===== src/rtl/hcsr04_ranger.sv =====
// hcsr04_ranger: round-robin ranging of three HC-SR04 sensors into 12-bit cm distances
module hcsr04_ranger #(
  parameter int TRIG_CYC    = 500,
  parameter int CYC_PER_CM  = 2900,
  parameter int ECHO_TO_CYC = 1500000,
  parameter int GAP_CYC     = 3000000,
  parameter int MAX_CM      = 400
) (
  input  logic        clk,
  input  logic        reset,
  input  logic        enable,
  input  logic [2:0]  echo,
  output logic [2:0]  trig,
  output logic [11:0] sens1,
  output logic [11:0] sens2,
  output logic [11:0] sens3,
  output logic [2:0]  timeout,
  output logic        frame_valid,
  output logic        busy
);
  localparam logic [2:0] IDLE = 3'd0, TRIG = 3'd1, WAIT_RISE = 3'd2, MEASURE = 3'd3, GAP = 3'd4;
  localparam int TM1 = ECHO_TO_CYC > TRIG_CYC ? ECHO_TO_CYC : TRIG_CYC;
  localparam int TMAX = GAP_CYC > TM1 ? GAP_CYC : TM1;
  localparam int TW = $clog2(TMAX + 1);
  localparam int PW = CYC_PER_CM > 1 ? $clog2(CYC_PER_CM) : 1;
  logic [2:0] state, echo_m, echo_s;
  logic [1:0] idx;
  logic [TW-1:0] timer;
  logic [PW-1:0] pre;
  logic [11:0] cm, res;
  logic sel, tick, pre_wrap, t_echo, done, to_flag;
  always_comb begin
    sel = echo_s[idx];
    tick = (state == WAIT_RISE || state == MEASURE) && sel;
    pre_wrap = pre == PW'(CYC_PER_CM - 1);
    t_echo = timer == TW'(ECHO_TO_CYC - 1);
    done = (state == WAIT_RISE && !sel && t_echo) || (state == MEASURE && (!sel || t_echo));
    to_flag = state == WAIT_RISE || sel;
    res = to_flag ? 12'(MAX_CM) : cm;
    trig = state == TRIG ? 3'b001 << idx : 3'b000;
    busy = state != IDLE;
  end
  always_ff @(posedge clk) begin
    if (!reset) begin
      state <= IDLE;
      idx <= 2'd0;
      timer <= '0;
      pre <= '0;
      cm <= 12'd0;
      echo_m <= 3'd0;
      echo_s <= 3'd0;
      sens1 <= 12'd0;
      sens2 <= 12'd0;
      sens3 <= 12'd0;
      timeout <= 3'd0;
      frame_valid <= 1'b0;
    end else begin
      echo_m <= echo;
      echo_s <= echo_m;
      frame_valid <= 1'b0;
      if (tick) begin
        pre <= pre_wrap ? '0 : pre + 1'b1;
        if (pre_wrap && cm < 12'(MAX_CM)) cm <= cm + 1'b1;
      end
      if (done) begin
        if (idx == 2'd0) sens1 <= res;
        if (idx == 2'd1) sens2 <= res;
        if (idx == 2'd2) sens3 <= res;
        timeout[idx] <= to_flag;
      end
      case (state)
        IDLE: if (enable) begin
          state <= TRIG;
          idx <= 2'd0;
          timer <= '0;
          pre <= '0;
          cm <= 12'd0;
        end
        TRIG: begin
          state <= timer == TW'(TRIG_CYC - 1) ? WAIT_RISE : TRIG;
          timer <= timer == TW'(TRIG_CYC - 1) ? '0 : timer + 1'b1;
        end
        WAIT_RISE: begin
          state <= sel ? MEASURE : done ? GAP : WAIT_RISE;
          timer <= sel || done ? '0 : timer + 1'b1;
        end
        MEASURE: begin
          state <= done ? GAP : MEASURE;
          timer <= done ? '0 : timer + 1'b1;
        end
        GAP: if (timer == TW'(GAP_CYC - 1)) begin
          timer <= '0;
          pre <= '0;
          cm <= 12'd0;
          state <= idx == 2'd2 ? IDLE : TRIG;
          idx <= idx == 2'd2 ? idx : idx + 1'b1;
          frame_valid <= idx == 2'd2;
        end else timer <= timer + 1'b1;
        default: state <= IDLE;
      endcase
    end
  end
endmodule


===== config.mk =====
export PLATFORM = ihp-sg13g2
export DESIGN_NAME = hcsr04_ranger
export DESIGN_NICKNAME = d
export VERILOG_FILES = /design/src/rtl/hcsr04_ranger.sv
export SDC_FILE = /design/constraint.sdc
export NUM_CORES = 1
export LEC_CHECK = 0
export ABC_AREA = 1
export CELL_PAD_IN_SITES_DETAIL_PLACEMENT = 1
export CELL_PAD_IN_SITES_GLOBAL_PLACEMENT = 1
export CORE_ASPECT_RATIO = 2
export CORE_MARGIN = 20
export CORE_UTILIZATION = 39
export CTS_CLUSTER_DIAMETER = 30
export DETAILED_ROUTE_END_ITERATION = 10
export DONT_BUFFER_PORTS = 1
export MAX_ROUTING_LAYER = Metal4
export PLACE_DENSITY_LB_ADDON = 0.15
export SLEW_MARGIN = 20
export SYNTH_ARGS = -nofsm -noshare
export SYNTH_HDL_FRONTEND = slang
export SYNTH_SLANG_ARGS = --single-unit

===== constraint.sdc =====
create_clock -name clk -period 2 [get_ports clk]
set_input_delay 0.2 -clock clk [delete_from_list [all_inputs] [get_ports clk]]
set_output_delay 0.2 -clock clk [all_outputs]
set_load 0.005 [all_outputs]

==> summary.txt, run 1 <==
Detailed routing
  – Final WL: 19.1 mm
  – Post-route DRC violation count: 0
  – Via count of the routed design: 3984
  – WL Metal3: 6.90 mm
  – Vias per inst: 5.60
  – First-pass iteration count of the detailed router: 4
  – Metal2 wire length: 11.7 mm
  – Iteration-0 DRC count of the detailed router: 167
  – Routed Antenna Nets: 0
  – Routed len/inst: 26.9 um
  – Metal4 wire length: 541 um
  – Top Layer Used: Metal4

Critical path
  – R2R Setup Slk: 0.20 ns
  – CP peak stage delay: 0.23 ns
  – CP arrival: 1.99 ns
  – CP endpoint kind: flip-flop
  – Crit-path max FO: 6
  – CP cell instances: inv_1 -> nor3_1 -> nand3_1 -> buf_1 -> nand3b_1 -> nand2_1 -> nand2b_1 -> nor2_1 -> nor2_1 -> nand2_1 -> nand2b_2 -> nor2_2
  – CP max stage cell: dfrbpq_1
  – CP Class: flip-flop to flip-flop
  – CP startpoint kind: flip-flop
  – Worst EP required: 2.18 ns

GRT
  – Global-route wire length before repair: 29.8 mm
  – Pin count of the biggest net entering global routing: 17
  – Residual overflow from global routing: 0
  – Gr usage total: 10.4%
  – Vias in the first global route: 4125
  – Initial antenna violation count: 0

Placement
  – Port Buffers: 0
  – Post-DP HPWL: 15.0 mm
  – Setup slack at placement: 0.221 ns
  – Final GP Congestion: 0.632

Clock network
  – Num Clock Sinks: 97
  – Worst skew pair latency: 0.30 ns
  – CTS tree: built
  – Num CTS Buffers: 17
  – Clk buf depth: 2
  – Clock root cell: buf_8
  – Clock H-tree levels: 4
  – Reg clk slew, reported paths: 0.03 ns

Timing
  – Worst Hold Slack: 0.0821 ns
  – Final setup viols: 0
  – Fmax: 0.555 GHz
  – Max-fanout violation count: 1
  – RSZ-0062 raised after global routing: no
  – Slew @ Worst Pin: 0.341 ns
  – Final hold vios: 0
  – Final Skew: 0.00359 ns
  – Pins over their slew limit: 0
  – Final period utilization: 90.1%
  – Max_slew headroom: 86.4%
  – Setup WS post-layout: 0.197 ns
  – Setup TNS: 0 ns
  – Post-route minimum period: 1.80 ns

Synthesis
  – Seq cells post-synth: 97
  – Syn_area_per_cell: 15.3 um^2
  – Seq/Total Area, Yosys: 54.8%
  – Synth Warn #: 1
  – Mapped Cells: 567
  – Mapped cell area: 0.00867 mm^2
  – Top_reg_cell synth: dfrbpq_1
  – Unique cell type count in the Yosys netlist: 32

Floorplanning
  – Die ar.: 0.0365 mm^2
  – Starting Density: 39.7%
  – Cell Rows: 55
  – Die width: 145 um
  – Taps Inserted: 0
  – Die Span Y: 251 um
  – Number of I/O pins: 50
  – Core Region: 0.0219 mm^2

Layout
  – Diodes inserted: 0
  – Fin util: 47.4%
  – Share of cells above drive strength 1: 6.75%
  – Layout area overhead: 19.5%
  – Layout Nets: 704

Pwr
  – VDD IR-drop max: 0.00394 V
  – Total power: 4600 uW
  – Leakage: 0.691 uW
  – PD cells: 444 mW/mm^2

Outcome
  – Outcome: finished with violations
  – Failing checks: fanout limit

Run
  – Max cap viols: 0

Hold path
  – Worst hold path class: input pin to flip-flop
-- metal layers --
metal | GRT usage [%] | vias to the layer above
Metal2 | 22.4 | 1832
Metal1 | - | 2089
Metal4 | 0.0642 | 0
Metal3 | 9.28 | 63
Metal5 | - | -
-- timing repair --
action	CTS	global route
endpoints found under the hold margin	12	0
gates resized for setup	0	0
setup buffers	0	1
endpoints found under the setup margin	0	1
hold buffers	8	0
-- state kept, by name (all words and copies together) (netlist names) --
name / count
sens3: 12
echo_s: 3
sens2: 12
echo_m: 3
state: 3
timeout: 3
idx: 2
timer: 22
cm: 12
sens1: 12
pre: 12
frame_valid: 1
-- cells in the mapped netlist (2+ instances only) --
library cell  instances  area (um^2)
buf_1                 9         65.3
nor2_2                6         65.3
nand2_1              50          363
and2_1                5         45.4
xnor2_1               6         87.1
nor3_1               65          590
nand3_1              14          127
buf_2                 7         63.5
nand3b_1              2         25.4
nor2b_1               7         63.5
nor2_1              137          994
nand2b_1              6         54.4
nand2_2               6         65.3
xor2_1                2         29.0
nand4_1              11          120
inv_1                66          359
dfrbpq_1             97         4750
a21oi_1              28          254
nor3_2                7          114
nor4_1               10          109
a22oi_1               2         21.7
o21ai_1              14          127
-- layout by cell type (no fill, tap or decap), drive strengths merged, types with 7 or more instances in the layout --
| master | instances |
|---|---|
| a21oi | 29 |
| buf | 43 |
| dfrbpq | 97 |
| dlygate4sd3 | 8 |
| inv | 83 |
| nand2 | 56 |
| nand2b | 7 |
| nand3 | 14 |
| nand4 | 11 |
| nor2 | 143 |
| nor2b | 8 |
| nor3 | 72 |
| nor4 | 11 |
| o21ai | 14 |
| tiehi | 97 |
-- worst max-delay path, delay by kind of cell (launching register included) --
kind / cells / cell delay, ns
and+or+nand+nor: 10 / 1.28
DFF: 1 / 0.23
buffers and inverters: 2 / 0.18
-- area by class of cell --
type | instances | area, um^2
Multi-Input combinational cell | 383 | 3330
Inverter | 68 | 385
Clock inverter | 15 | 81.6
Clock buffer | 17 | 749
Sequential cell | 97 | 4750
Fill cell | 1529 | 11500
Timing Repair Buffer | 34 | 350
Tie cell | 97 | 704
-- through the flow --
| step | cells | area, um^2 |
|---|---|---|
| final | 711 | 10400 |
| after CTS | 709 | 10300 |
| after global routing | 711 | 10400 |
| after floorplan | 663 | 9360 |
| after detailed placement | 669 | 9380 |
| after global placement | 669 | 9380 |
-- power by group --
group	total, uW	internal (uW)	switching, uW
Combinational	116	29.7	86.7
Clock	1850	1220	626
Sequential	2640	2640	3.71
Total	4600	3890	716
-- cells by family after synthesis --
group	Yosys count	share of synthesized area, %
AO/OA/AOI/OAI	45	4.81
XOR/XNOR	8	1.34
buffers and inverters	86	6.62
flip-flops	97	54.8
other	1	0.0838
AND/OR/NAND/NOR	330	32.3
-- path summary, 6_finish.rpt --
path / from / endpoint / cells after the start
max: timer[3] / pre[11] / 12
min: reset / timer[11] / 2
max reg2reg: timer[3] / pre[11] / 12
min reg2reg: echo_m[0] / echo_s[0] / 2
Note: power is estimated with default switching activity, not from simulation.
==> run 2, diff against run 1 <==
--- a/config.mk
+++ b/config.mk
@@ -5,7 +5,6 @@
 export SDC_FILE = /design/constraint.sdc
 export NUM_CORES = 1
 export LEC_CHECK = 0
-export ABC_AREA = 1
 export CELL_PAD_IN_SITES_DETAIL_PLACEMENT = 1
 export CELL_PAD_IN_SITES_GLOBAL_PLACEMENT = 1
 export CORE_ASPECT_RATIO = 2
==> summary.txt, run 2 <==
Floorplanning
  – Die ar.: 0.0378 mm^2
  – Starting Density: 39.9%
  – Die width: 148 um
  – Taps Inserted: 0
  – Core Region: 0.0228 mm^2
  – Cell Rows: 56
  – Die Span Y: 256 um
  – Number of I/O pins: 50

Synthesis
  – Seq cells post-synth: 97
  – Top-count cell post-synth: dfrbpq_1
  – Main combinational cell family by area after synthesis: simple AND/OR/NAND/NOR gates
  – Syn_area_per_cell: 16.3 um^2
  – Top_reg_cell synth: dfrbpq_1
  – Xor and xnor area share after synthesis: 6.55%
  – Yosys top cell area share: 52.3%
  – Synth top area cells: dfrbpq_1 52%, nor2_1 6.0%, nand2_1 5.8%, xnor2_1 4.2%, o21ai_1 3.9%
  – Mapped Cells: 557
  – Post-synth top cells: 97 x dfrbpq_1, 75 x nor2_1, 72 x nand2_1
  – Area leader, netlist: dfrbpq_1
  – Post-synthesis mux area share: 0.200%
  – Synth Warn #: 1
  – Compound-gate portion of the synthesized area: 8.55%
  – Unique cell type count in the Yosys netlist: 33
  – Seq/Total Area, Yosys: 52.3%
  – Mapped cell area: 0.00908 mm^2
  – Simple logic cell fraction of the synthesized area: 27.8%

Pwr
  – Switch share: 15.5%
  – PD cells: 439 mW/mm^2
  – Leakage: 0.754 uW
  – VDD IR-drop max: 0.00557 V
  – Clock network fraction of total power: 40.2%
  – P_int: 3890 uW
  – Psw: 713 uW
  – Comb power frac: 2.3%
  – Seq pwr share: 57.5%

Timing
  – Final Skew: 0.00449 ns
  – Final period utilization: 91.0%
  – Slew @ Worst Pin: 0.522 ns
  – Max-fanout violation count: 1
  – Setup TNS: 0 ns
  – Pins over their slew limit: 0
  – RSZ-0062 raised after global routing: no
  – Max_slew headroom: 79.2%
  – Post-route minimum period: 1.82 ns
  – Fmax: 0.549 GHz
  – Final hold vios: 0
  – Final setup viols: 0

Detailed routing
  – Final WL: 19.1 mm
  – Routed len/inst: 28.4 um
  – Routed Antenna Nets: 0
  – Via count of the routed design: 3923
  – Post-route DRC violation count: 0
  – Vias per inst: 5.84
  – Iteration-0 DRC count of the detailed router: 247
  – First-pass iteration count of the detailed router: 6

Outcome
  – Failing checks: fanout limit
  – Outcome: finished with violations

Critical path
  – CP Class: flip-flop to flip-flop
  – CP endpoint kind: flip-flop
  – CP startpoint kind: flip-flop
  – Crit-path max FO: 8
  – CP arrival: 1.99 ns
  – Worst EP required: 2.17 ns

Placement
  – DP Cell Count: 637
  – Final GP Congestion: 0.615
  – Port Buffers: 0
  – Post-DP HPWL: 15.4 mm

Clock network
  – CTS tree: built
  – Num Clock Sinks: 97
  – Clk buf depth: 2
  – Clock root cell: buf_8
  – Number of post-CTS setup repair buffers: 0
  – Reg clk slew, reported paths: 0.03 ns
  – CTS resizes: 0
  – Worst skew pair latency: 0.30 ns
  – Clock H-tree levels: 4
  – Num CTS Buffers: 17

GRT
  – Vias in the first global route: 4050
  – Residual overflow from global routing: 0
  – Gr usage total: 10.0%
  – Pin count of the biggest net entering global routing: 34
  – Global-route wire length before repair: 29.8 mm
  – Initial antenna violation count: 0

Layout
  – Max reg flops: 22
  – Most flop-heavy register: timer
  – Diodes inserted: 0
  – Most frequent cells in the layout: 97 x dfrbpq_1, 97 x tiehi, 75 x nor2_1, 72 x nand2_1, 39 x o21ai_1
  – Share of cells above drive strength 1: 3.72%
  – Fin util: 46.1%
  – Final std cells w/o fill: 672
  – Layout area overhead: 15.4%
  – Layout Nets: 665
  – Fill cells: 1556

Run
  – Max cap viols: 0

Hold path
  – Worst hold path class: input pin to flip-flop
==> run 2: kinds of logic (layout without fill, tap and decap cells) <==
logic type,after synthesis,in the layout
and+or+nand+nor,289,289
DFF,97,97
AOI/OAI and AO/OA,77,77
buffers and inverters,51,70
xor gates and xnor gates,41,41
other,1,97
muxes,1,1
==> run 2: area by class of cell <==
| cell class | count | area, um^2 | area share, % |
|---|---|---|---|
| Clock buffer | 17 | 749 | 7.15 |
| Clock inverter | 15 | 81.6 | 0.779 |
| Inverter | 13 | 70.8 | 0.675 |
| Multi-Input combinational cell | 408 | 3910 | 37.3 |
| Sequential cell | 97 | 4750 | 45.3 |
| Tie cell | 97 | 704 | 6.72 |
| Timing Repair Buffer | 25 | 210 | 2.01 |
==> run 2: what timing repair did <==
item                       4_1_cts  5_1_grt
hold endpoints to repair         3        0
hold buffers                     3        0
setup endpoints to repair        0        0
==> run 2: power groups by stage <==
stage / clock, uW / sequential (uW) / combinational, uW
after floorplan: 0 / 2670 / 85.3
after global placement: 0 / 2670 / 98.7
after detailed placement: 0 / 2670 / 100
after CTS: 1890 / 2640 / 105
after global routing: 1950 / 2640 / 122
final: 1850 / 2650 / 107
==> run 2: through the flow <==
stage               worst slack [ns]  hold slack, ns  instance area [um^2]  power, uW
floorplan                      0.640           0.249                  9780       2750
global route                  0.0252         0.00247                 10500       4720
finish                         0.179        0.000426                 10500       4600
global placement               0.215           0.252                  9600       2770
detailed placement             0.176           0.257                  9600       2770
CTS                            0.161        0.000889                 10500       4640
==> run 2: worst max-delay path, stage by stage (launching register included) <==
cell and delay, ns:
dfrbpq_1 0.27, nand2b_1 0.29, or2_1 0.17, nor4_1 0.35
o21ai_1 0.29, buf_2 0.19, nand2_1 0.07, o21ai_1 0.06
==> run 2: layer usage <==
layer	routed length, um	GRT usage [%]	up-vias
Metal3	6220	8.19	83
Metal1	-	-	2065
Metal4	822	0.232	0
Metal5	0	-	-
Metal2	12000	22.3	1775
==> run 2: path summary, 6_finish.rpt <==
| kind | to | slack [ns] | depth (start not counted) | from |
|---|---|---|---|---|
| max | sens1[6] | 0.18 | 7 | state[1] |
| max reg2reg | sens1[6] | 0.18 | 7 | state[1] |
| min | echo_s[2] | 0.0004 | 1 | reset |
| min reg2reg | echo_s[0] | 0.26 | 1 | echo_m[0] |
==> run 3, diff against run 2 <==
--- a/config.mk
+++ b/config.mk
@@ -15,6 +15,7 @@
 export DONT_BUFFER_PORTS = 1
 export MAX_ROUTING_LAYER = Metal4
 export PLACE_DENSITY_LB_ADDON = 0.15
+export RECOVER_POWER = 100
 export SLEW_MARGIN = 20
 export SYNTH_ARGS = -nofsm -noshare
 export SYNTH_HDL_FRONTEND = slang
==> summary.txt, run 3 (synthesis gave the netlist of run 2 again) <==
Outcome
  – Failing checks: fanout limit
  – Outcome: finished with violations

Pwr
  – VDD IR-drop max: 0.00557 V
  – Leakage: 0.755 uW
  – PD cells: 439 mW/mm^2

Clock network
  – Reg clk slew, reported paths: 0.03 ns
  – Num Clock Sinks: 97
  – Worst skew pair latency: 0.29 ns
  – Clock H-tree levels: 4
  – Clk buf depth: 2
  – Number of post-CTS setup repair buffers: 0
  – CTS tree: built
  – Num CTS Buffers: 17
  – Clock root cell: buf_8

Layout
  – Share of cells above drive strength 1: 3.57%
  – Diodes inserted: 0
  – Multi-input logic area: 0.00390 mm^2
  – Max reg flops: 22
  – Design Area, Final: 0.0105 mm^2
  – Layout area overhead: 15.3%
  – Fin util: 46.0%
  – Most frequent cells in the layout: 97 x dfrbpq_1, 97 x tiehi, 75 x nor2_1, 72 x nand2_1, 39 x o21ai_1
  – Reg area: 0.00475 mm^2
  – Final std cells w/o fill: 672
  – Layout Nets: 665
  – Most flop-heavy register: timer
  – Fill cells: 1558

Critical path
  – Crit-path max FO: 8
  – CP endpoint kind: flip-flop
  – CP Class: flip-flop to flip-flop
  – CP startpoint kind: flip-flop
  – Worst EP required: 2.16 ns
  – CP arrival: 2.00 ns

Timing
  – RSZ-0062 raised after global routing: no
  – Final period utilization: 91.9%
  – Post-route minimum period: 1.84 ns
  – Worst Hold Slack: 0.00491 ns
  – Max_slew headroom: 79.1%
  – Setup TNS: 0 ns
  – Slew @ Worst Pin: 0.524 ns
  – Max-fanout violation count: 1
  – Pins over their slew limit: 0
  – Fmax: 0.544 GHz
  – Final hold vios: 0
  – Final setup viols: 0
  – Final Skew: 0.00370 ns

GRT
  – Residual overflow from global routing: 0
  – Global-route wire length before repair: 29.8 mm
  – Initial antenna violation count: 0
  – Pin count of the biggest net entering global routing: 34
  – Gr usage total: 10.0%
  – Vias in the first global route: 4050

Floorplanning
  – Starting Density: 39.9%
  – Cell Rows: 56
  – Number of I/O pins: 50
  – Die width: 148 um
  – Die ar.: 0.0378 mm^2
  – Die Span Y: 256 um
  – Core Region: 0.0228 mm^2
  – Taps Inserted: 0

Placement
  – Port Buffers: 0
  – Final GP Congestion: 0.615
  – DP Cell Count: 637
  – Post-DP HPWL: 15.4 mm
  – Placed cell areas: 0.00960 mm^2

Detailed routing
  – Post-route DRC violation count: 0
  – Routed Antenna Nets: 0
  – Final WL: 19.1 mm
  – Metal2 wire length: 11.9 mm
  – Iteration-0 DRC count of the detailed router: 249
  – WL Metal3: 6.24 mm
  – First-pass iteration count of the detailed router: 7
  – Routed len/inst: 28.4 um
  – Metal4 wire length: 941 um
  – Via count of the routed design: 3948
  – Vias per inst: 5.88

Hold path
  – Worst hold path class: input pin to flip-flop

Run
  – Max cap viols: 0
## run 3: changes by cell type in the layout (fill, tap and decap cells not counted)
cell,delta
nor4_1,+1
nor4_2,-1
## run 3: cell type report
type	instances	share of cell area [%]
repair buffers	25	2.01
multi-input cells	408	37.3
clock buffers	17	7.16
clock inverters	15	0.780
tie cells	97	6.72
flip-flops and latches	97	45.4
inverters	13	0.676
## run 3: final timing paths
check                  from  cells after the start  slack (ns)        end
setup / recovery   state[1]                      7        0.16   sens1[6]
hold / removal        reset                      1       0.005  echo_s[2]
setup reg to reg   state[1]                      7        0.16   sens1[6]
hold reg to reg   echo_m[0]                      1        0.26  echo_s[0]
## run 3: timing repair
| item | 4_1_cts | 5_1_grt |
|---|---|---|
| hold endpoints to repair | 3 | 0 |
| gates resized for setup | 0 | 0 |
| hold buffers | 3 | 0 |
## run 3: stage by stage
step / total power (uW) / worst slack, ns
2_1_floorplan: 2750 / 0.640
3_3_place_gp: 2770 / 0.215
3_5_place_dp: 2770 / 0.176
4_1_cts: 4640 / 0.161
5_1_grt: 4720 / 0.0252
6_report: 4600 / 0.162
## run 3: power by group
| group | total [uW] | switching, uW | internal [uW] |
|---|---|---|---|
| clock network | 1840 | 624 | 1220 |
| registers | 2650 | 7.16 | 2640 |
| logic | 108 | 80.4 | 27.1 |
| total | 4600 | 711 | 3880 |
## run 3: critical path, stage by stage (launching register included)
cell and delay [ns]:
dfrbpq_1 0.27, nand2b_1 0.30, or2_1 0.17, nor4_1 0.35, o21ai_1 0.29, buf_2 0.19, nand2_1 0.07, o21ai_1 0.06
## run 3: routing by layer
| layer | GRT usage [%] | vias up | share of wire, % |
|---|---|---|---|
| Metal5 | - | - | 0 |
| Metal4 | 0.232 | 0 | 4.9 |
| Metal3 | 8.19 | 87 | 33 |
| Metal2 | 22.3 | 1795 | 62 |
| Metal1 | - | 2066 | - |
